Note: the PDK is modified. The flow below ran on IHP SG13G2 with a modified .lib file, in which the cells' delays, pin capacitances and power were randomly rescaled. The results are therefore not those of the original IHP SG13G2. The other PDK files (.lef, .gds, wire RC) are unchanged.

[src/rtl/genius_unidade_controle_param.sv]
// -----------------------------------------------------------------------------
// genius_unidade_controle_param
//
// Control unit for the "Genius" memory game. It plays the stored sequence on
// the LEDs, waits for the player to repeat it and grows the sequence one step
// per round. It ends on a full correct game, a wrong press or a move timeout.
// The unit keeps its own counters and a single shared timer. The game
// sequence comes from an external ROM addressed by the current position.
//
// Optional feature: define GENIUS_VIDAS_EN to add lives. With lives enabled,
// an error or a timeout that leaves at least one life replays the current
// round instead of ending the game.
//
// Ports:
//   clock        system clock
//   reset        synchronous, active-high reset
//   jogar        start/restart request (level-sampled)
//   nivel        difficulty, latched when a game starts (0 half, 1 full length)
//   botoes       player buttons, active-high
//   memoria      ROM data at endereco (combinational, same cycle)
//   endereco     ROM address (current position in the sequence)
//   leds         sequence LED being shown, zero outside the show phase
//   pronto       game finished
//   ganhou       game finished with the whole sequence correct
//   perdeu       game finished by a wrong press or a timeout
//   deu_timeout  game finished by a timeout
//   db_estado    current FSM state code
//   db_rodada    current round (last position of the sequence in play)
//   db_vidas     remaining lives (0 when lives are disabled)
// -----------------------------------------------------------------------------
module genius_unidade_controle_param #(
   parameter int N_BOTOES  = 4,
   parameter int ADDR_W    = 4,
   parameter int T_LED     = 1000,
   parameter int T_APAGADO = 500,
   parameter int T_JOGADA  = 5000,
   parameter int VIDAS     = 3
) (
   input  logic                clock,
   input  logic                reset,
   input  logic                jogar,
   input  logic                nivel,
   input  logic [N_BOTOES-1:0] botoes,
   input  logic [N_BOTOES-1:0] memoria,
   output logic [ADDR_W-1:0]   endereco,
   output logic [N_BOTOES-1:0] leds,
   output logic                pronto,
   output logic                ganhou,
   output logic                perdeu,
   output logic                deu_timeout,
   output logic [3:0]          db_estado,
   output logic [ADDR_W-1:0]   db_rodada,
   output logic [1:0]          db_vidas
);

   // The timer is shared by the show, gap and move phases, so it is sized
   // for the longest of them.
   localparam int T_MAX_1 = (T_LED > T_APAGADO) ? T_LED : T_APAGADO;
   localparam int T_MAX   = (T_MAX_1 > T_JOGADA) ? T_MAX_1 : T_JOGADA;
   localparam int TW      = (T_MAX > 1) ? $clog2(T_MAX) : 1;

   localparam logic [TW-1:0] FIM_LED     = TW'(T_LED - 1);
   localparam logic [TW-1:0] FIM_APAGADO = TW'(T_APAGADO - 1);
   localparam logic [TW-1:0] FIM_JOGADA  = TW'(T_JOGADA - 1);

   localparam logic [ADDR_W-1:0] LIM_CHEIO = ADDR_W'((2 ** ADDR_W) - 1);
   localparam logic [ADDR_W-1:0] LIM_MEIO  = ADDR_W'((2 ** (ADDR_W - 1)) - 1);

   // Lives are reported on a 2-bit debug port.
   if (VIDAS < 1 || VIDAS > 3) begin : g_vidas_invalida
      $error("VIDAS must be between 1 and 3");
   end

   typedef enum logic [3:0] {
      INICIAL       = 4'h0,
      PREPARACAO    = 4'h1,
      NOVA_SEQ      = 4'h2,
      ESPERA        = 4'h3,
      REGISTRA      = 4'h4,
      COMPARA       = 4'h5,
      PROXIMO       = 4'h6,
      APAGADO       = 4'h7,
`ifdef GENIUS_VIDAS_EN
      PERDE_VIDA    = 4'h8,
`endif
      FIM_ACERTO    = 4'hA,
      MOSTRA        = 4'hB,
      INICIA_RODADA = 4'hD,
      FIM_ERRO      = 4'hE,
      FIM_TIMEOUT   = 4'hF
   } estado_t;

   estado_t estado, estado_prox;

   logic [ADDR_W-1:0]   cont_e;
   logic [ADDR_W-1:0]   cont_s;
   logic [TW-1:0]       timer;
   logic [N_BOTOES-1:0] jogada_reg;
   logic [N_BOTOES-1:0] botoes_d;
   logic                nivel_reg;

   logic zera_timer, inc_timer;
   logic zera_cont_e, inc_cont_e;
   logic zera_cont_s, inc_cont_s;
   logic grava_jogada, grava_nivel;

`ifdef GENIUS_VIDAS_EN
   logic [1:0] vidas;
   logic       carrega_vidas, dec_vidas;
`endif

   // A press is the first cycle with any button down after a cycle with none,
   // so holding a button counts once.
   logic tem_jogada;
   assign tem_jogada = (|botoes) & ~(|botoes_d);

   logic [ADDR_W-1:0] limite;
   assign limite = nivel_reg ? LIM_CHEIO : LIM_MEIO;

   logic acertou;
   assign acertou = (jogada_reg == memoria);

   // ---------------------------------------------------------------------------
   // State register
   // ---------------------------------------------------------------------------
   always_ff @(posedge clock) begin
      if (reset) estado <= INICIAL;
      else       estado <= estado_prox;
   end

   // ---------------------------------------------------------------------------
   // Next state and datapath strobes
   // ---------------------------------------------------------------------------
   always_comb begin
      estado_prox  = estado;
      zera_timer   = 1'b0;
      inc_timer    = 1'b0;
      zera_cont_e  = 1'b0;
      inc_cont_e   = 1'b0;
      zera_cont_s  = 1'b0;
      inc_cont_s   = 1'b0;
      grava_jogada = 1'b0;
      grava_nivel  = 1'b0;
`ifdef GENIUS_VIDAS_EN
      carrega_vidas = 1'b0;
      dec_vidas     = 1'b0;
`endif

      case (estado)
         INICIAL: begin
            if (jogar) estado_prox = PREPARACAO;
         end

         PREPARACAO: begin
            grava_nivel = 1'b1;
            zera_cont_e = 1'b1;
            zera_cont_s = 1'b1;
            zera_timer  = 1'b1;
`ifdef GENIUS_VIDAS_EN
            carrega_vidas = 1'b1;
`endif
            estado_prox = MOSTRA;
         end

         MOSTRA: begin
            if (timer == FIM_LED) begin
               zera_timer  = 1'b1;
               estado_prox = APAGADO;
            end else begin
               inc_timer = 1'b1;
            end
         end

         APAGADO: begin
            if (timer == FIM_APAGADO) begin
               zera_timer = 1'b1;
               if (cont_e == cont_s) begin
                  estado_prox = INICIA_RODADA;
               end else begin
                  inc_cont_e  = 1'b1;
                  estado_prox = MOSTRA;
               end
            end else begin
               inc_timer = 1'b1;
            end
         end

         INICIA_RODADA: begin
            zera_cont_e = 1'b1;
            zera_timer  = 1'b1;
            estado_prox = ESPERA;
         end

         ESPERA: begin
            inc_timer = 1'b1;
            // A press on the last allowed cycle still counts as a move.
            if (tem_jogada) begin
               grava_jogada = 1'b1;
               estado_prox  = REGISTRA;
            end else if (timer == FIM_JOGADA) begin
`ifdef GENIUS_VIDAS_EN
               estado_prox = (vidas > 2'd1) ? PERDE_VIDA : FIM_TIMEOUT;
`else
               estado_prox = FIM_TIMEOUT;
`endif
            end
         end

         // Gives the ROM a full cycle at the current address before comparing.
         REGISTRA: begin
            estado_prox = COMPARA;
         end

         COMPARA: begin
            if (!acertou) begin
`ifdef GENIUS_VIDAS_EN
               estado_prox = (vidas > 2'd1) ? PERDE_VIDA : FIM_ERRO;
`else
               estado_prox = FIM_ERRO;
`endif
            end else if (cont_e < cont_s) begin
               estado_prox = PROXIMO;
            end else if ((cont_e == cont_s) && (cont_s == limite)) begin
               estado_prox = FIM_ACERTO;
            end else begin
               estado_prox = NOVA_SEQ;
            end
         end

         PROXIMO: begin
            inc_cont_e  = 1'b1;
            zera_timer  = 1'b1;
            estado_prox = ESPERA;
         end

         NOVA_SEQ: begin
            inc_cont_s  = 1'b1;
            zera_cont_e = 1'b1;
            zera_timer  = 1'b1;
            estado_prox = MOSTRA;
         end

`ifdef GENIUS_VIDAS_EN
         // Replays the same round: cont_s is left untouched.
         PERDE_VIDA: begin
            dec_vidas   = 1'b1;
            zera_cont_e = 1'b1;
            zera_timer  = 1'b1;
            estado_prox = MOSTRA;
         end
`endif

         FIM_ACERTO, FIM_ERRO, FIM_TIMEOUT: begin
            if (jogar) estado_prox = PREPARACAO;
         end

         default: estado_prox = INICIAL;
      endcase
   end

   // ---------------------------------------------------------------------------
   // Datapath registers
   // ---------------------------------------------------------------------------
   always_ff @(posedge clock) begin
      if (reset) begin
         cont_e     <= '0;
         cont_s     <= '0;
         timer      <= '0;
         jogada_reg <= '0;
         botoes_d   <= '0;
         nivel_reg  <= 1'b0;
      end else begin
         botoes_d <= botoes;

         if (zera_timer)     timer <= '0;
         else if (inc_timer) timer <= timer + TW'(1);

         if (zera_cont_e)     cont_e <= '0;
         else if (inc_cont_e) cont_e <= cont_e + ADDR_W'(1);

         if (zera_cont_s)     cont_s <= '0;
         else if (inc_cont_s) cont_s <= cont_s + ADDR_W'(1);

         if (grava_jogada) jogada_reg <= botoes;
         if (grava_nivel)  nivel_reg  <= nivel;
      end
   end

`ifdef GENIUS_VIDAS_EN
   always_ff @(posedge clock) begin
      if (reset)              vidas <= 2'd0;
      else if (carrega_vidas) vidas <= 2'(VIDAS);
      else if (dec_vidas)     vidas <= vidas - 2'd1;
   end

   assign db_vidas = vidas;
`else
   assign db_vidas = 2'd0;
`endif

   // ---------------------------------------------------------------------------
   // Moore outputs
   // ---------------------------------------------------------------------------
   assign endereco    = cont_e;
   assign db_rodada   = cont_s;
   assign db_estado   = estado;
   assign leds        = (estado == MOSTRA) ? memoria : '0;
   assign ganhou      = (estado == FIM_ACERTO);
   assign perdeu      = (estado == FIM_ERRO) || (estado == FIM_TIMEOUT);
   assign deu_timeout = (estado == FIM_TIMEOUT);
   assign pronto      = ganhou || perdeu;

endmodule

[config.mk]
export PLATFORM = ihp-sg13g2
export DESIGN_NAME = genius_unidade_controle_param
export DESIGN_NICKNAME = d
export VERILOG_FILES = /design/src/rtl/genius_unidade_controle_param.sv
export SDC_FILE = /design/constraint.sdc
export NUM_CORES = 1
export LEC_CHECK = 0
export ABC_AREA = 1
export BUFFER_PORTS_ARGS = -buffer_cell sg13g2_buf_2
export CAP_MARGIN = 20
export CELL_PAD_IN_SITES_DETAIL_PLACEMENT = 0
export CELL_PAD_IN_SITES_GLOBAL_PLACEMENT = 2
export CORE_MARGIN = 30
export CORE_UTILIZATION = 38
export DETAILED_ROUTE_END_ITERATION = 16
export LIB_FILES = /design/modified/sg13g2_stdcell_typ_1p20V_25C.lib
export PLACE_DENSITY = 0.85
export SYNTH_ARGS = -nofsm -noshare
export SYNTH_HDL_FRONTEND = slang
export SYNTH_SLANG_ARGS = --single-unit
[constraint.sdc]
create_clock -name clock -period 1.5 [get_ports clock]
set_input_delay 0.075 -clock clock [delete_from_list [all_inputs] [get_ports clock]]
set_output_delay 0.075 -clock clock [all_outputs]
set_load 0.02 [all_outputs]
[ihp-sg13g2_excerpts/config.mk]
# Excerpt of ihp-sg13g2/config.mk
# A value set with ?= is a default, which the design's own settings replace.
export DONT_USE_CELLS += \
sg13g2_lgcp_1 \
sg13g2_sighold \
sg13g2_slgcp_1 \
sg13g2_dfrbp_2
export IO_PLACER_V ?= Metal2
export IO_PLACER_H ?= Metal3
export CORE_MARGIN ?= 17.5
export PLACE_DENSITY ?= 0.65
export MIN_ROUTING_LAYER    ?= Metal2
export MAX_ROUTING_LAYER    ?= Metal5
[ihp-sg13g2_excerpts/tech.lef]
# Excerpt of ihp-sg13g2/lef/sg13g2_tech.lef
LAYER Metal2
  TYPE ROUTING ;
  DIRECTION VERTICAL ;
  PITCH 0.48 ;
  WIDTH 0.20 ;
END Metal2
LAYER Metal3
  TYPE ROUTING ;
  DIRECTION HORIZONTAL ;
  PITCH 0.42 ;
  WIDTH 0.20 ;
END Metal3
LAYER Metal4
  TYPE ROUTING ;
  DIRECTION VERTICAL ;
  PITCH 0.48 ;
  WIDTH 0.20 ;
END Metal4
LAYER Metal5
  TYPE ROUTING ;
  DIRECTION HORIZONTAL ;
  PITCH 0.42 ;
  WIDTH 0.20 ;
END Metal5
# Excerpt of ihp-sg13g2/lef/sg13g2_stdcell.lef
SITE CoreSite
  CLASS CORE ;
  SIZE 0.48 BY 3.78 ;
END CoreSite
[ihp-sg13g2_excerpts/setRC.tcl]
# Excerpt of ihp-sg13g2/setRC.tcl
# Resistance in kohm and capacitance in pF, per um of wire. Final timing uses extracted values instead.
set_layer_rc -layer Metal2 -resistance 2.53519E-03 -capacitance 1.69121E-04
set_layer_rc -layer Metal3 -resistance 1.54329E-03 -capacitance 1.82832E-04
set_layer_rc -layer Metal4 -resistance 6.31424E-04 -capacitance 1.66454E-04
set_layer_rc -layer Metal5 -resistance 6.84051E-04 -capacitance 8.57431E-05
set_wire_rc -signal -resistance 2.07259E-03 -capacitance 1.73072E-04
set_wire_rc -clock -resistance 2.48603E-03 -capacitance 1.44812E-04
[ihp-sg13g2_excerpts/modified/cells.lib]
/* Modified .lib (not the original IHP SG13G2 values) */
/* Excerpt of the modified library that the flow read. Cells: for some kinds of gate, the type with
   the most total area after synthesis of the first run. It also covers part of the worst setup path
   after synthesis of the first run. Delay tables are given for some arcs of that path, cut to the
   rows and columns near its slews and loads. Of an arc's conditions, only those that set its delay
   on the path are kept. Further tables are examples, with their first few index points only.
   Everything else is left out. */
/* /design/modified/sg13g2_stdcell_typ_1p20V_25C.lib (modified) */
library (sg13g2_stdcell_typ_1p20V_25C) {
  delay_model : table_lookup;
  capacitive_load_unit (1,pf);
  leakage_power_unit : "1pW";
  time_unit : "1ns";
  voltage_unit : "1V";
  nom_voltage : 1.2;
  power_lut_template (POWER_7x7ds1) {
    variable_1 : input_transition_time;
    variable_2 : total_output_net_capacitance;
  }
  lu_table_template (TIMING_DELAY_7x7ds1) {
    variable_1 : input_net_transition;
    variable_2 : total_output_net_capacitance;
  }
  power_lut_template (passive_POWER_7x1ds1) {
    variable_1 : input_transition_time;
  }
  cell (sg13g2_a21oi_1) {
    area : 9.072;
    cell_leakage_power : 137.372;
    pin (Y) {
      direction : "output";
      function : "!((A1*A2)+B1)";
      max_capacitance : 0.3;
      timing () {
        related_pin : "B1";
        timing_sense : negative_unate;
        timing_type : combinational;
        when : "(A1 * !A2)";
        cell_rise (TIMING_DELAY_7x7ds1) {
          index_1 ("0.0186, 0.0966");
          index_2 ("0.001, 0.0234, 0.039");
          values ( \
            "0.0309763, 0.124517, 0.187922", \
            "0.0500319, 0.149183, 0.212761" \
          );
        }
      }
    }
    pin (A1) {
      direction : "input";
      capacitance : 0.00274267;
    }
    pin (A2) {
      direction : "input";
      capacitance : 0.00277504;
    }
    pin (B1) {
      direction : "input";
      capacitance : 0.00261924;
    }
  }
  cell (sg13g2_buf_1) {
    area : 7.2576;
    cell_leakage_power : 148.928;
    pin (X) {
      direction : "output";
      function : "A";
      max_capacitance : 0.3;
      timing () {
        related_pin : "A";
        timing_sense : positive_unate;
        timing_type : combinational;
        cell_rise (TIMING_DELAY_7x7ds1) {
          index_1 ("0.0186, 0.0966, 0.174");
          index_2 ("0.001, 0.0234");
          values ( \
            "0.0318086, 0.0738016", \
            "0.0531036, 0.0955059", \
            "0.0664243, 0.109299" \
          );
        }
      }
    }
    pin (A) {
      direction : "input";
      capacitance : 0.00248973;
    }
  }
  cell (sg13g2_dfrbpq_1) {
    area : 48.9888;
    cell_leakage_power : 372.677;
    pin (Q) {
      direction : "output";
      function : "IQ";
      max_capacitance : 0.3;
      timing () {
        related_pin : "CLK";
        timing_sense : non_unate;
        timing_type : rising_edge;
        cell_rise (TIMING_DELAY_7x7ds1) {
          index_1 ("0.0186, 0.0966, 0.174");
          index_2 ("0.0234, 0.039");
          values ( \
            "0.237065, 0.283413", \
            "0.277881, 0.324353", \
            "0.305218, 0.351678" \
          );
        }
      }
    }
    pin (CLK) {
      direction : "input";
      capacitance : 0.00299125;
      internal_power () {
        rise_power (passive_POWER_7x1ds1) {
          index_1 ("0.0186, 0.0966");
          values ( \
            "0.012041, 0.0116199" \
          );
        }
      }
    }
    pin (D) {
      direction : "input";
      capacitance : 0.00153319;
    }
    pin (RESET_B) {
      direction : "input";
      capacitance : 0.00549359;
    }
    ff (IQ,IQN) {
      clear : "RESET_B'";
      clocked_on : "CLK";
      next_state : "D";
    }
  }
  cell (sg13g2_inv_1) {
    area : 5.4432;
    cell_leakage_power : 45.3623;
    pin (Y) {
      direction : "output";
      function : "!(A)";
      max_capacitance : 0.3;
    }
    pin (A) {
      direction : "input";
      capacitance : 0.00278143;
    }
  }
  cell (sg13g2_inv_2) {
    area : 7.2576;
    pin (Y) {
      direction : "output";
      function : "!(A)";
      max_capacitance : 0.6;
      timing () {
        related_pin : "A";
        timing_sense : negative_unate;
        timing_type : combinational;
        cell_fall (TIMING_DELAY_7x7ds1) {
          index_1 ("0.0186, 0.0966, 0.174");
          index_2 ("0.001, 0.0468, 0.078");
          values ( \
            "0.0107277, 0.0444335, 0.0658167", \
            "0.0212152, 0.0726944, 0.0961248", \
            "0.0266366, 0.0937378, 0.121279" \
          );
        }
      }
    }
    pin (A) {
      direction : "input";
      capacitance : 0.00550463;
    }
  }
  cell (sg13g2_nand2_1) {
    area : 7.2576;
    cell_leakage_power : 88.5577;
    pin (Y) {
      direction : "output";
      function : "!(A*B)";
      max_capacitance : 0.3;
      internal_power () {
        related_pin : "B";
        rise_power (POWER_7x7ds1) {
          index_1 ("0.0186, 0.0966");
          index_2 ("0.001, 0.0234, 0.039");
          values ( \
            "0.00151534, 0.00162995, 0.00161078", \
            "0.00139683, 0.0015242, 0.00152824" \
          );
        }
      }
    }
    pin (A) {
      direction : "input";
      capacitance : 0.0024819;
    }
    pin (B) {
      direction : "input";
      capacitance : 0.00256118;
    }
  }
  cell (sg13g2_nand2_2) {
    area : 10.8864;
    pin (Y) {
      direction : "output";
      function : "!(A*B)";
      max_capacitance : 0.6;
      timing () {
        related_pin : "A";
        timing_sense : negative_unate;
        timing_type : combinational;
        cell_fall (TIMING_DELAY_7x7ds1) {
          index_1 ("0.0186, 0.0966");
          index_2 ("0.001, 0.0468");
          values ( \
            "0.0185985, 0.0860863", \
            "0.032605, 0.113823" \
          );
        }
      }
    }
    pin (A) {
      direction : "input";
      capacitance : 0.00480879;
    }
    pin (B) {
      direction : "input";
      capacitance : 0.00491329;
    }
  }
  cell (sg13g2_nor2_1) {
    area : 7.2576;
    cell_leakage_power : 89.5574;
    pin (Y) {
      direction : "output";
      function : "!(A+B)";
      max_capacitance : 0.3;
      internal_power () {
        related_pin : "B";
        rise_power (POWER_7x7ds1) {
          index_1 ("0.0186, 0.0966, 0.174");
          index_2 ("0.001, 0.0234");
          values ( \
            "0.00148145, 0.00175854", \
            "0.00142613, 0.00159055", \
            "0.00152832, 0.00157588" \
          );
        }
      }
    }
    pin (A) {
      direction : "input";
      capacitance : 0.00273661;
    }
    pin (B) {
      direction : "input";
      capacitance : 0.00262715;
    }
  }
  cell (sg13g2_nor2_2) {
    area : 10.8864;
    pin (Y) {
      direction : "output";
      function : "!(A+B)";
      max_capacitance : 0.3;
      timing () {
        related_pin : "A";
        timing_sense : negative_unate;
        timing_type : combinational;
        cell_rise (TIMING_DELAY_7x7ds1) {
          index_1 ("0.0186, 0.0966, 0.174");
          index_2 ("0.001, 0.0234");
          values ( \
            "0.0303338, 0.0817763", \
            "0.0483006, 0.105411", \
            "0.0574346, 0.123762" \
          );
        }
      }
      timing () {
        related_pin : "B";
        timing_sense : negative_unate;
        timing_type : combinational;
        cell_fall (TIMING_DELAY_7x7ds1) {
          index_1 ("0.174, 0.3294");
          index_2 ("0.001, 0.0234, 0.039");
          values ( \
            "0.037408, 0.0869053, 0.108958", \
            "0.0466451, 0.115773, 0.14518" \
          );
        }
      }
    }
    pin (A) {
      direction : "input";
      capacitance : 0.00522299;
    }
    pin (B) {
      direction : "input";
      capacitance : 0.00504389;
    }
  }
  cell (sg13g2_o21ai_1) {
    area : 9.072;
    cell_leakage_power : 102.578;
    pin (Y) {
      direction : "output";
      function : "!((A1+A2)*B1)";
      max_capacitance : 0.3;
      timing () {
        related_pin : "A1";
        timing_sense : negative_unate;
        timing_type : combinational;
        cell_rise (TIMING_DELAY_7x7ds1) {
          index_1 ("0.0186, 0.0966");
          index_2 ("0.001, 0.0234, 0.039");
          values ( \
            "0.0728572, 0.243753, 0.360773", \
            "0.10393, 0.279075, 0.396402" \
          );
        }
      }
    }
    pin (A1) {
      direction : "input";
      capacitance : 0.00266352;
    }
    pin (A2) {
      direction : "input";
      capacitance : 0.00263907;
    }
    pin (B1) {
      direction : "input";
      capacitance : 0.00253561;
    }
  }
  cell (sg13g2_tiehi) {
    area : 7.2576;
    cell_leakage_power : 63.8727;
    pin (L_HI) {
      direction : "output";
      function : "1";
    }
  }
  cell (sg13g2_xnor2_1) {
    area : 14.5152;
    cell_leakage_power : 183.081;
    pin (Y) {
      direction : "output";
      function : "!(A^B)";
      max_capacitance : 0.3;
      timing () {
        related_pin : "A";
        timing_sense : non_unate;
        timing_type : combinational;
        cell_rise (TIMING_DELAY_7x7ds1) {
          index_1 ("0.0186, 0.0966, 0.174");
          index_2 ("0.001, 0.0234, 0.039");
          values ( \
            "0.0451488, 0.154724, 0.229368", \
            "0.0680084, 0.181424, 0.25637", \
            "0.0822092, 0.204485, 0.280078" \
          );
        }
      }
    }
    pin (A) {
      direction : "input";
      capacitance : 0.00556557;
    }
    pin (B) {
      direction : "input";
      capacitance : 0.00503743;
    }
  }
}
(results with the modified .lib)
---- Cells and area after synthesis of the first run, for the excerpt's cell types ----
cells by type
  cell                           count  area (um^2)
  dfrbpq_1                       34     1,665.6
  nand2_1                        102    740.3
  nor2_1                         36     261.3
  a21oi_1                        26     235.9
  inv_1                          43     234.1
  xnor2_1                        12     174.2
  o21ai_1                        5      45.4
  nor2_2                         4      43.5
  nand2_2                        3      32.7
  buf_1                          4      29.0
  inv_2                          2      14.5
  tiehi                          1      7.3
  types not in the excerpt (15)  64     647.7
  all cells                      336    4,131.4

---- Slew, load and delay along the worst setup path after synthesis of the first run ----
Ideal clock, no wire load.
launch
  path type ............................... reg-to-reg
  launch clock arrival .................... 0.0000 ns
arc by arc
  cell      pins      edge in and out  input transition (ns)  fanout  output load (pF)  arc delay (ns)
  dfrbpq_1  CLK to Q  rise to rise     0.0000                 7       0.0388            0.2729
  nor2_2    B to Y    rise to fall     0.1761                 5       0.0123            0.0626
  nand3_1   A to Y    fall to rise     0.0433                 5       0.0157            0.0529
  nand2_2   A to Y    rise to fall     0.0662                 4       0.0133            0.0476
  nor2_2    A to Y    fall to rise     0.0394                 2       0.0054            0.0454
  nand2_1   A to Y    rise to fall     0.0324                 1       0.0052            0.0352
  nor3_2    A to Y    fall to rise     0.0309                 4       0.0132            0.0987
  inv_2     A to Y    rise to fall     0.0907                 10      0.0280            0.0500
  a21oi_1   B1 to Y   fall to rise     0.0371                 1       0.0015            0.0377
end of the path
  data arrival time ....................... 0.7031 ns
  data required time ...................... 1.3727 ns
  setup slack ............................. 0.6696 ns

(results with the modified .lib)
==> metrics.md, run 1 <==
| Metric | Value |
|---|---|
| Outcome | completed |
| TritonCTS clock tree | built |
| Final Hold Fails | 0 |
| Switching pwr | 0.000619 W |
| Chip width | 164 µm |
| DRT iter0 DRCs | 80 |
| CTS Hold Bufs | 0 |
| DRT Pass-1 Iters | 4 |
| Seq pwr share | 61.4% |
| Htree depth | 3 |
| GRT Total Usage | 4.16% |
| Layout cell share with drive strength beyond 1 | 14.7% |
| Die ar. | 27,000 µm² |
| Cell internal pwr | 0.00182 W |
| Vias per std cell | 4.90 |
| Mapped Cells | 336 |
| Seq/Total Area, Yosys | 40.3% |
| Final setup TNS | 0 ns |
| Gr ovfl total | 0 |
| DRC Markers | 0 |
| Worst-margin pin slew | 0.185 ns |
| Pleak | 398 nW |
| Worst-path clk slew | 0.03 ns |
| Crit-path max cell delay | 0.24 ns |
| DR vias | 2,034 |
| Peak fanout along the critical path | 7 |
| Worst IR drop on VDD | 0.00692 V |
| Root Driver | buf_4 |
| CP startpoint kind | flip-flop |
| Clock power frac | 19.2% |
| Skew final | 0.00402 ns |
| Register Area | 1670 µm² |
| Data required, critical path | 1.51 ns |
| Warnings from Yosys | 1 |
| Worst-Skew Late Latency | 0.14 ns |
| CP Cell Sequence | inv_1 -> nor3_1 -> nand3_1 -> nand2_1 -> nand3_1 -> buf_1 -> nand2_1 -> nand2_1 -> nor2_1 |
| Critical path arrival | 1.00 ns |
| Number of nets with antenna violations after routing | 0 |
| Final period utilization | 66.3% |
| Fmax | 1.00 GHz |
| WL per Instance | 18.7 µm |
| Inserted Diodes | 0 |
| Count of unique library cells instantiated by Yosys | 27 |
| Cell Pwr Density | 508 nW/µm² |
| Yosys reg bits | 34 |
| Hold WC Path Type | input pin to flip-flop |
| Row count | 27 |
| Wire length of the first global-routing pass | 12,600 µm |
| Hold WS | 0.0380 ns |
| Antenna violations before repair | 0 |
| RSZ-0062 raised after global routing | no |
| Tapcell Cnt | 0 |
| CTS Buf Count | 9 |
| Die H | 164 µm |
| Sw Share | 25.3% |
| Most frequent cell on the critical path | nand2_1 |
| Critical Path Slowest Stage Cell | dfrbpq_1 |
| # Post-CTS Setup Buffers | 0 |
| Worst Setup Path Type | flip-flop to flip-flop |
| IO buf count | 31 |
| Final Net Count | 423 |
| Clock Tree Buf Depth | 2 |
| Pin count of the biggest net entering global routing | 9 |
| Most frequent cells in the layout | nand2_1 (102), inv_1 (43), buf_2 (37) |
| Min cycle time layout | 0.995 ns |
| Max-fanout violation count | 0 |
| Crit. End Element | flip-flop |
| Area growth, synth to finish | 16.5% |
| Synthesized area per cell | 12.3 µm² |
| Flop-to-flop setup slack | 0.50 ns |
| Initial core utilization | 39.0% |
| Commonest non-fill, non-tap cell in the layout | nand2_1 |
| Max Cap Violations | 0 |
| Final setup fails | 0 |
| DPL Wire Length | 6310 µm |
| Core Area | 10,600 µm² |
| Slew headroom | 92.6% |
| Multi-input gate area | 2120 µm² |
| Vias in the first global route | 2,161 |
| CTS sink cnt | 34 |
| Comb pwr share | 19.4% |
| Slew Limit Fails | 0 |
| CTS resizes | 0 |
| Reg with most FFs | timer |
| Post-Syn Area | 4130 µm² |
| Largest register FFs | 13 |
| Top Ports | 34 |
| WL final | 7750 µm |
| GP Congestion | 0.500 |
| Filler instances | 709 |
==> critical path: cells and delay by family (launching register included) <==
kind,cells,cell delay [ns]
AND/OR/NAND/NOR,7,0.45
buffers and inverters,2,0.16
flip-flops,1,0.24
==> power by group through the flow <==
| stage | Combinational [W] | Clock, W | Sequential [W] |
|---|---|---|---|
| 6_report | 0.000475 | 0.000470 | 0.00150 |
| 5_1_grt | 0.000558 | 0.000529 | 0.00151 |
| 4_1_cts | 0.000486 | 0.000492 | 0.00150 |
| 3_5_place_dp | 0.000483 | 0 | 0.00151 |
| 3_3_place_gp | 0.000493 | 0 | 0.00151 |
| 2_1_floorplan | 0.000321 | 0 | 0.00152 |
==> kinds of logic after synthesis <==
group	after synthesis	synth area share, %
XOR/XNOR	14	4.92
other	2	0.351
flip-flops	34	40.3
AND/OR/NAND/NOR	201	39.0
buffers and inverters	52	7.91
AO/OA/AOI/OAI	33	7.51
==> layer usage <==
layer,vias to the layer above,wire (µm),global-route usage (%),part of all wire (%)
Metal1,1183,-,-,-
Metal2,845,4210,10.3,54
Metal3,6,3510,6.69,45
Metal4,0,40,0,0.52
Metal5,-,0,0,0
==> per-stage QoR <==
stage          std cells  power [W]  cell area (µm²)  util, %  worst slack, ns
2_1_floorplan        370    0.00184             4380        -            0.670
3_3_place_gp         400    0.00200             4630     43.7            0.492
3_5_place_dp         400    0.00199             4630     43.7            0.495
4_1_cts              415    0.00248             4810     45.5            0.476
5_1_grt              415    0.00259             4810     45.5            0.399
6_report             415    0.00244             4810     45.5            0.505
==> cell usage after synthesis <==
master / n / share of area, %
nand3b_1: 1 / 0.31
nand2b_2: 1 / 0.35
o21ai_1: 5 / 1.1
nand4_1: 3 / 0.79
nand2b_1: 11 / 2.4
nor2b_1: 10 / 2.2
inv_2: 2 / 0.35
nor2b_2: 1 / 0.31
a21oi_2: 2 / 0.70
nor3_2: 1 / 0.40
inv_1: 43 / 5.7
inv_4: 1 / 0.26
nand2_1: 102 / 18
nor2_1: 36 / 6.3
tiehi: 1 / 0.18
nand2_2: 3 / 0.79
nand3_1: 23 / 5.1
buf_1: 4 / 0.70
xor2_1: 2 / 0.70
a21oi_1: 26 / 5.7
buf_4: 1 / 0.35
nor3_1: 5 / 1.1
dfrbpq_1: 34 / 40
nor2_2: 4 / 1.1
tielo: 1 / 0.18
buf_8: 1 / 0.57
xnor2_1: 12 / 4.2
==> final cells by class <==
cell class,instances,share of cell area [%]
clock buffers,15,3.84
tie cells,36,5.43
flip-flops and latches,34,34.6
multi-input cells,248,44.1
repair buffers,36,6.60
inverters,46,5.39
==> path summary, 6_finish.rpt <==
check,startpoint,depth (start not counted),to
min reg2reg,jogada_reg[1],2,jogada_reg[1]
max,timer[9],9,timer[1]
min,reset,2,botoes_d[2]
max reg2reg,timer[9],9,timer[1]
No activity file was read; power rests on OpenSTA's default activity.
==> run 2, diff against run 1 <==
ABC_AREA = 0   (was 1)
CORE_UTILIZATION = 33   (was 38)
PLACE_DENSITY = 0.74   (was 0.85)
clock period = 0.8 ns   (was 1.5 ns; I/O delays follow)
(results with the modified .lib)
==> run 2 against run 1 <==
  * The run now ends with negative setup slack unresolved
  * Setup slack lost 0.83 ns
  * Non-clock buffer count grew 112
  * Combinational power grew to 3.9 times the previous value
  * Clock skew grew 0.00083 ns
  * Die area grew 6.1%
  * Utilization grew 3.7 points
  * Sequential cell count is the same
  * Area after synthesis shrank 4.7%
  * Critical path depth shrank 1
  * Clock power grew 96%
  * Via count grew 14%
  * Fmax shrank 12%
  * Critical path type unchanged
  * Largest cell class unchanged
==> metrics.md, run 2 <==
| Metric | Value |
|---|---|
| Outcome | complete, but fails checks |
| Failing checks | negative setup slack |
| CTS Buf Count | 9 |
| Final Hold Fails | 0 |
| Pin count of the biggest net entering global routing | 9 |
| Antenna violations before repair | 0 |
| Chip width | 169 µm |
| Die ar. | 28,600 µm² |
| DR vias | 2,311 |
| Inserted Diodes | 0 |
| TritonCTS clock tree | built |
| Hold path startpoint | nivel |
| Post-Syn Area | 3940 µm² |
| Largest area contributor in the netlist | dfrbpq_1 |
| Filler instances | 754 |
| Design area | 5680 µm² |
| GP Congestion | 0.515 |
| Crit. End Element | flip-flop |
| R2R depth | 8 |
| CP startpoint | timer[11] |
| Count of unique library cells instantiated by Yosys | 30 |
| Slew Limit Fails | 0 |
| WL final | 9310 µm |
| Gr ovfl total | 0 |
| Commonest non-fill, non-tap cell in the layout | buf_1 |
| Top Ports | 34 |
| Data required, critical path | 0.82 ns |
| Finished Layout Cells | 458 |
| Min cycle time layout | 1.12 ns |
| Peak fanout along the critical path | 4 |
| CP startpoint kind | flip-flop |
| Placed cell area | 5160 µm² |
| Hold WC Path Type | input pin to flip-flop |
| Cell Pwr Density | 986 nW/µm² |
| Worst Setup Path Type | flip-flop to flip-flop |
| Final Net Count | 465 |
| Clock Tree Buf Depth | 2 |
| Vias per std cell | 5.05 |
| Critical path arrival | 1.14 ns |
| Mapped Cells | 268 |
| Htree depth | 3 |
| Ys flop type | dfrbpq_1 |
| Setup ws final | -0.325 ns |
| Root Driver | buf_4 |
| Pleak | 419 nW |
| Worst-Skew Late Latency | 0.14 ns |
| Worst r2r src | timer[11] |
| Row count | 28 |
| Top post-synthesis cells by count | dfrbpq_1 (34), a21oi_1 (26), nand2_1 (23), o21ai_1 (23), nor2_1 (21) |
| Hold Path Stages | 3 |
| Max-fanout violation count | 0 |
| Worst-path clk slew | 0.03 ns |
| Final setup TNS | -6.57 ns |
| Core Area | 11,500 µm² |
| Area growth, synth to finish | 44.3% |
| Worst-margin pin slew | 0.130 ns |
| Most frequent cells in the layout | buf_1 (84), buf_2 (64), tiehi (34) |
| Initial core utilization | 34.1% |
| Vias in the first global route | 2,320 |
| RSZ-0062 raised after global routing | yes |
| Die H | 169 µm |
| Max Cap Violations | 0 |
| Worst IR drop on VDD | 0.0251 V |
| Slew headroom | 94.8% |
| Layout cell share with drive strength beyond 1 | 24.5% |
| Wire length of the first global-routing pass | 14,700 µm |
| CTS Hold Bufs | 0 |
| CTS sink cnt | 34 |
| Number of nets with antenna violations after routing | 0 |
| Final setup fails | 28 |
| Pre-CTS WS | -0.307 ns |
| DPL Wire Length | 7290 µm |
| Fmax | 0.889 GHz |
| IO buf count | 31 |
| Reg with most FFs | timer |
| Largest register FFs | 13 |
| DRT iter0 DRCs | 103 |
| Skew final | 0.00485 ns |
| DRC Markers | 0 |
| Most frequent cell after synthesis | dfrbpq_1 |
| Placed instance count | 419 |
| Yosys top cell area share | 42.3% |
| GRT Total Usage | 4.53% |
| Tapcell Cnt | 0 |
| WL per Instance | 20.3 µm |
| Yosys reg bits | 34 |
| Synthesized area per cell | 14.7 µm² |
| Seq/Total Area, Yosys | 42.3% |
| Final period utilization | 141% |
| Synth area leaders | dfrbpq_1 (42%), a21oi_1 (6.0%), o21ai_1 (5.3%), xnor2_1 (5.2%), nand2_1 (4.2%) |
| DRT Pass-1 Iters | 4 |
| Warnings from Yosys | 1 |
## run 2: metrics by stage
stage | hold slack (ns) | total power [W] | util, %
final | 0.0197 | 0.00560 | 49.2
after global routing | 0.0178 | 0.00595 | 49.2
after CTS | 0.0130 | 0.00548 | 47.8
after detailed placement | 0.169 | 0.00449 | 44.7
after global placement | 0.168 | 0.00449 | 44.7
after floorplan | 0.0913 | 0.00381 | -
## run 2: final timing paths
| kind | endpoint | slack [ns] |
|---|---|---|
| setup reg to reg | endereco[1] | -0.32 |
| hold / removal | nivel_reg | 0.02 |
| hold reg to reg | nivel_reg | 0.30 |
| setup / recovery | endereco[1] | -0.32 |
## run 2: cell families (layout without fill, tap and decap cells)
| group | count (synthesis) | count (layout) | synth area share [%] |
|---|---|---|---|
| simple gates | 130 | 130 | 31.1 |
| compound gates | 60 | 60 | 15.3 |
| flops | 34 | 34 | 42.3 |
| buf+inv | 22 | 178 | 3.46 |
| xor+xnor | 19 | 19 | 7.01 |
| other cells | 2 | 36 | 0.369 |
| mux | 1 | 1 | 0.461 |
## run 2: layer usage
layer,routed length (µm),vias up,part of all wire (%),track usage (%)
Metal1,-,1300,-,-
Metal2,5390,985,58,12.0
Metal3,3750,26,40,6.67
Metal4,165,0,1.8,0
Metal5,0,-,0,0
## run 2: repair_timing
item,4_1_cts,5_1_grt
endpoints found under the hold margin,0,0
setup buffers,14,11
setup endpoints to repair,32,35
gates resized for setup,14,23
pin swaps,27,23
## run 2: power by group
part / total (W) / switching [W] / internal, W
logic: 0.00185 / 0.00107 / 0.000783
clock network: 0.000921 / 0.000480 / 0.000440
registers: 0.00283 / 0.0000786 / 0.00275
## run 2: final cells by class
type	instances	area [µm²]	share of cell area, %
Clock buffer	16	192	3.39
Inverter	14	76.2	1.34
Multi-Input combinational cell	210	2210	38.9
Sequential cell	34	1680	29.6
Tie cell	36	261	4.60
Timing Repair Buffer	148	1260	22.1
## run 2: critical path, stage by stage (launching register included)
cell and delay, ns:
dfrbpq_1 0.19, or2_1 0.13, buf_1 0.05, or4_1 0.22, or4_1 0.19, buf_2 0.07, a21oi_2 0.05, xnor2_1 0.07
nor2_1 0.03
==> run 3, diff against run 2 <==
CELL_PAD_IN_SITES_DETAIL_PLACEMENT = unset   (was 0)
CELL_PAD_IN_SITES_GLOBAL_PLACEMENT = unset   (was 2)
CORE_UTILIZATION = 52   (was 33)
PLACE_DENSITY = 0.75   (was 0.74)
(results with the modified .lib)
==> run 3 against run 2 <==
  * Critical path depth stayed put
  * Largest cell class unchanged
  * Die area fell by 25%
  * Critical endpoint is now db_estado[3]
  * First-iteration DRC count grew 28%
  * The flow still finishes with violations (negative setup slack)
  * Total power rose by 0.83%
  * Hold slack gained 0.010 ns
  * Clock skew is 0.00097 ns lower
  * Wire length grew 1.3%
  * Sequential cell count stayed put
  * Global-route usage increased by 1.3 points
  * Setup slack lost 0.031 ns
  * Final area up 0.51%
==> metrics.md, run 3 (synthesized netlist as in run 2, its figures left out) <==
| Metric | Value |
|---|---|
| Peak fanout along the critical path | 6 |
| Tapcell Cnt | 0 |
| Final Hold Fails | 0 |
| CTS Buf Count | 9 |
| DRT iter0 DRCs | 132 |
| Wire length of the first global-routing pass | 14,300 µm |
| Inserted Diodes | 0 |
| CTS sink cnt | 34 |
| Clock Tree Buf Depth | 2 |
| Critical Path Slowest Stage Cell | or4_1 |
| Slew Limit Fails | 0 |
| IO buf count | 31 |
| Filler instances | 314 |
| Crit-path max cell delay | 0.24 ns |
| Setup ws final | -0.355 ns |
| Min cycle time layout | 1.16 ns |
| Final Net Count | 473 |
| Initial core utilization | 54.8% |
| DPL Wire Length | 6980 µm |
| Die ar. | 21,600 µm² |
| Design area | 5710 µm² |
| CP startpoint kind | flip-flop |
| Max-fanout violation count | 0 |
| Worst-Skew Late Latency | 0.14 ns |
| Layout cell share with drive strength beyond 1 | 23.9% |
| Row count | 22 |
| Core Area | 7190 µm² |
| Pin count of the biggest net entering global routing | 9 |
| Worst Setup Path Type | flip-flop to flip-flop |
| Area growth, synth to finish | 45.0% |
| TritonCTS clock tree | built |
| Gr ovfl total | 0 |
| Clock power frac | 15.4% |
| Switching pwr | 0.00167 W |
| Data required, critical path | 0.80 ns |
| Slew headroom | 94.2% |
| Largest register FFs | 13 |
| Commonest non-fill, non-tap cell in the layout | buf_1 |
| Top Ports | 34 |
| Vias in the first global route | 2,367 |
| Max Cap Violations | 0 |
| Outcome | complete, but fails checks |
| CP Cell Sequence | or2_1 -> buf_2 -> nor4_2 -> buf_1 -> a21oi_2 -> or4_1 -> buf_4 -> a221oi_1 |
| Placed cell area | 5180 µm² |
| Die H | 147 µm |
| DRT Pass-1 Iters | 4 |
| Pleak | 137 nW |
| Htree depth | 3 |
| Seq pwr share | 50.1% |
| Register Area | 1680 µm² |
| Root Driver | buf_4 |
| Final period utilization | 144% |
| Failing checks | negative setup slack |
| Crit path max-delay family | simple AND/OR/NAND/NOR gates |
| Most frequent cells in the layout | buf_1 (92), buf_2 (66), tiehi (34) |
| Worst IR drop on VDD | 0.0103 V |
| Vias per std cell | 5.37 |
| Worst-margin pin slew | 0.145 ns |
| Reg with most FFs | timer |
| Chip width | 147 µm |
| Comb pwr share | 34.5% |
| WL per Instance | 20.3 µm |
| Cell internal pwr | 0.00397 W |
| Critical path arrival | 1.15 ns |
| Crit. End Element | flip-flop |
| Sw Share | 29.6% |
| Number of nets with antenna violations after routing | 0 |
| Antenna violations before repair | 0 |
| Cell Pwr Density | 989 nW/µm² |
| DRC Markers | 0 |
| Skew final | 0.00388 ns |
| Fmax | 0.865 GHz |
| RSZ-0062 raised after global routing | yes |
| DR vias | 2,496 |
| Final setup TNS | -6.75 ns |
| GP Congestion | 0.521 |
| Worst-path clk slew | 0.03 ns |
| Multi-input gate area | 2230 µm² |
| GRT Total Usage | 5.81% |
| WP buf/inv | 3 |
| Final setup fails | 28 |
| WL final | 9420 µm |
| Hold WC Path Type | input pin to flip-flop |
[run 3: cell types whose count changed in the layout (fill, tap and decap cells not counted), sizes merged]
cell / before / now
buf: 164 / 171
[run 3: final cells by class]
type,count,share of cell area [%]
clock buffers,15,3.24
inverters,14,1.34
repair buffers,156,22.4
tie cells,36,4.58
multi-input cells,210,39.0
flip-flops and latches,34,29.4
[run 3: worst reg2reg max path, stage delays in order, from the launching register on]
cell and delay, ns:
dfrbpq_1 0.20, or2_1 0.15, buf_2 0.07, nor4_2 0.09, buf_1 0.06, a21oi_2 0.04, or4_1 0.25, buf_4 0.06
a221oi_1 0.10
[run 3: final timing paths]
path | startpoint | to | slack (ns) | cells after the start
worst min-delay path | nivel | nivel_reg | 0.03 | 3
worst max register to register | timer[11] | db_estado[3] | -0.36 | 8
worst min register to register | nivel_reg | nivel_reg | 0.29 | 2
worst max-delay path | timer[11] | db_estado[3] | -0.36 | 8
[run 3: routing by layer]
metal	track usage, %	wire length (µm)	share of wire [%]	vias to the layer above
Metal5	0	0	0	-
Metal3	8.39	3800	40	66
Metal4	0	364	3.9	0
Metal1	-	-	-	1327
Metal2	15.7	5260	56	1103
[run 3: repair_timing]
action | CTS | global route
gates resized for setup | 20 | 15
endpoints found under the setup margin | 32 | 32
hold buffers | 0 | 0
pin swaps | 17 | 20
setup buffers | 16 | 14
[run 3: power by group through the flow]
stage / combinational, W / sequential (W) / clock (W)
after floorplan: 0.000887 / 0.00292 / 0
after global placement: 0.00161 / 0.00285 / 0
after detailed placement: 0.00164 / 0.00285 / 0
after CTS: 0.00173 / 0.00283 / 0.000893
after global routing: 0.00214 / 0.00283 / 0.000956
final: 0.00195 / 0.00283 / 0.000870
[run 3: stage by stage]
| stage | total power [W] | hold WS [ns] | setup WS, ns | utilization (%) | cells |
|---|---|---|---|---|---|
| floorplan | 0.00381 | 0.0913 | -0.289 | - | 302 |
| global placement | 0.00446 | 0.168 | -0.295 | 72.1 | 422 |
| detailed placement | 0.00449 | 0.177 | -0.328 | 72.1 | 422 |
| CTS | 0.00545 | 0.0209 | -0.290 | 77.2 | 452 |
| global route | 0.00593 | 0.0162 | -0.401 | 79.4 | 465 |
| finish | 0.00564 | 0.0296 | -0.355 | 79.4 | 465 |
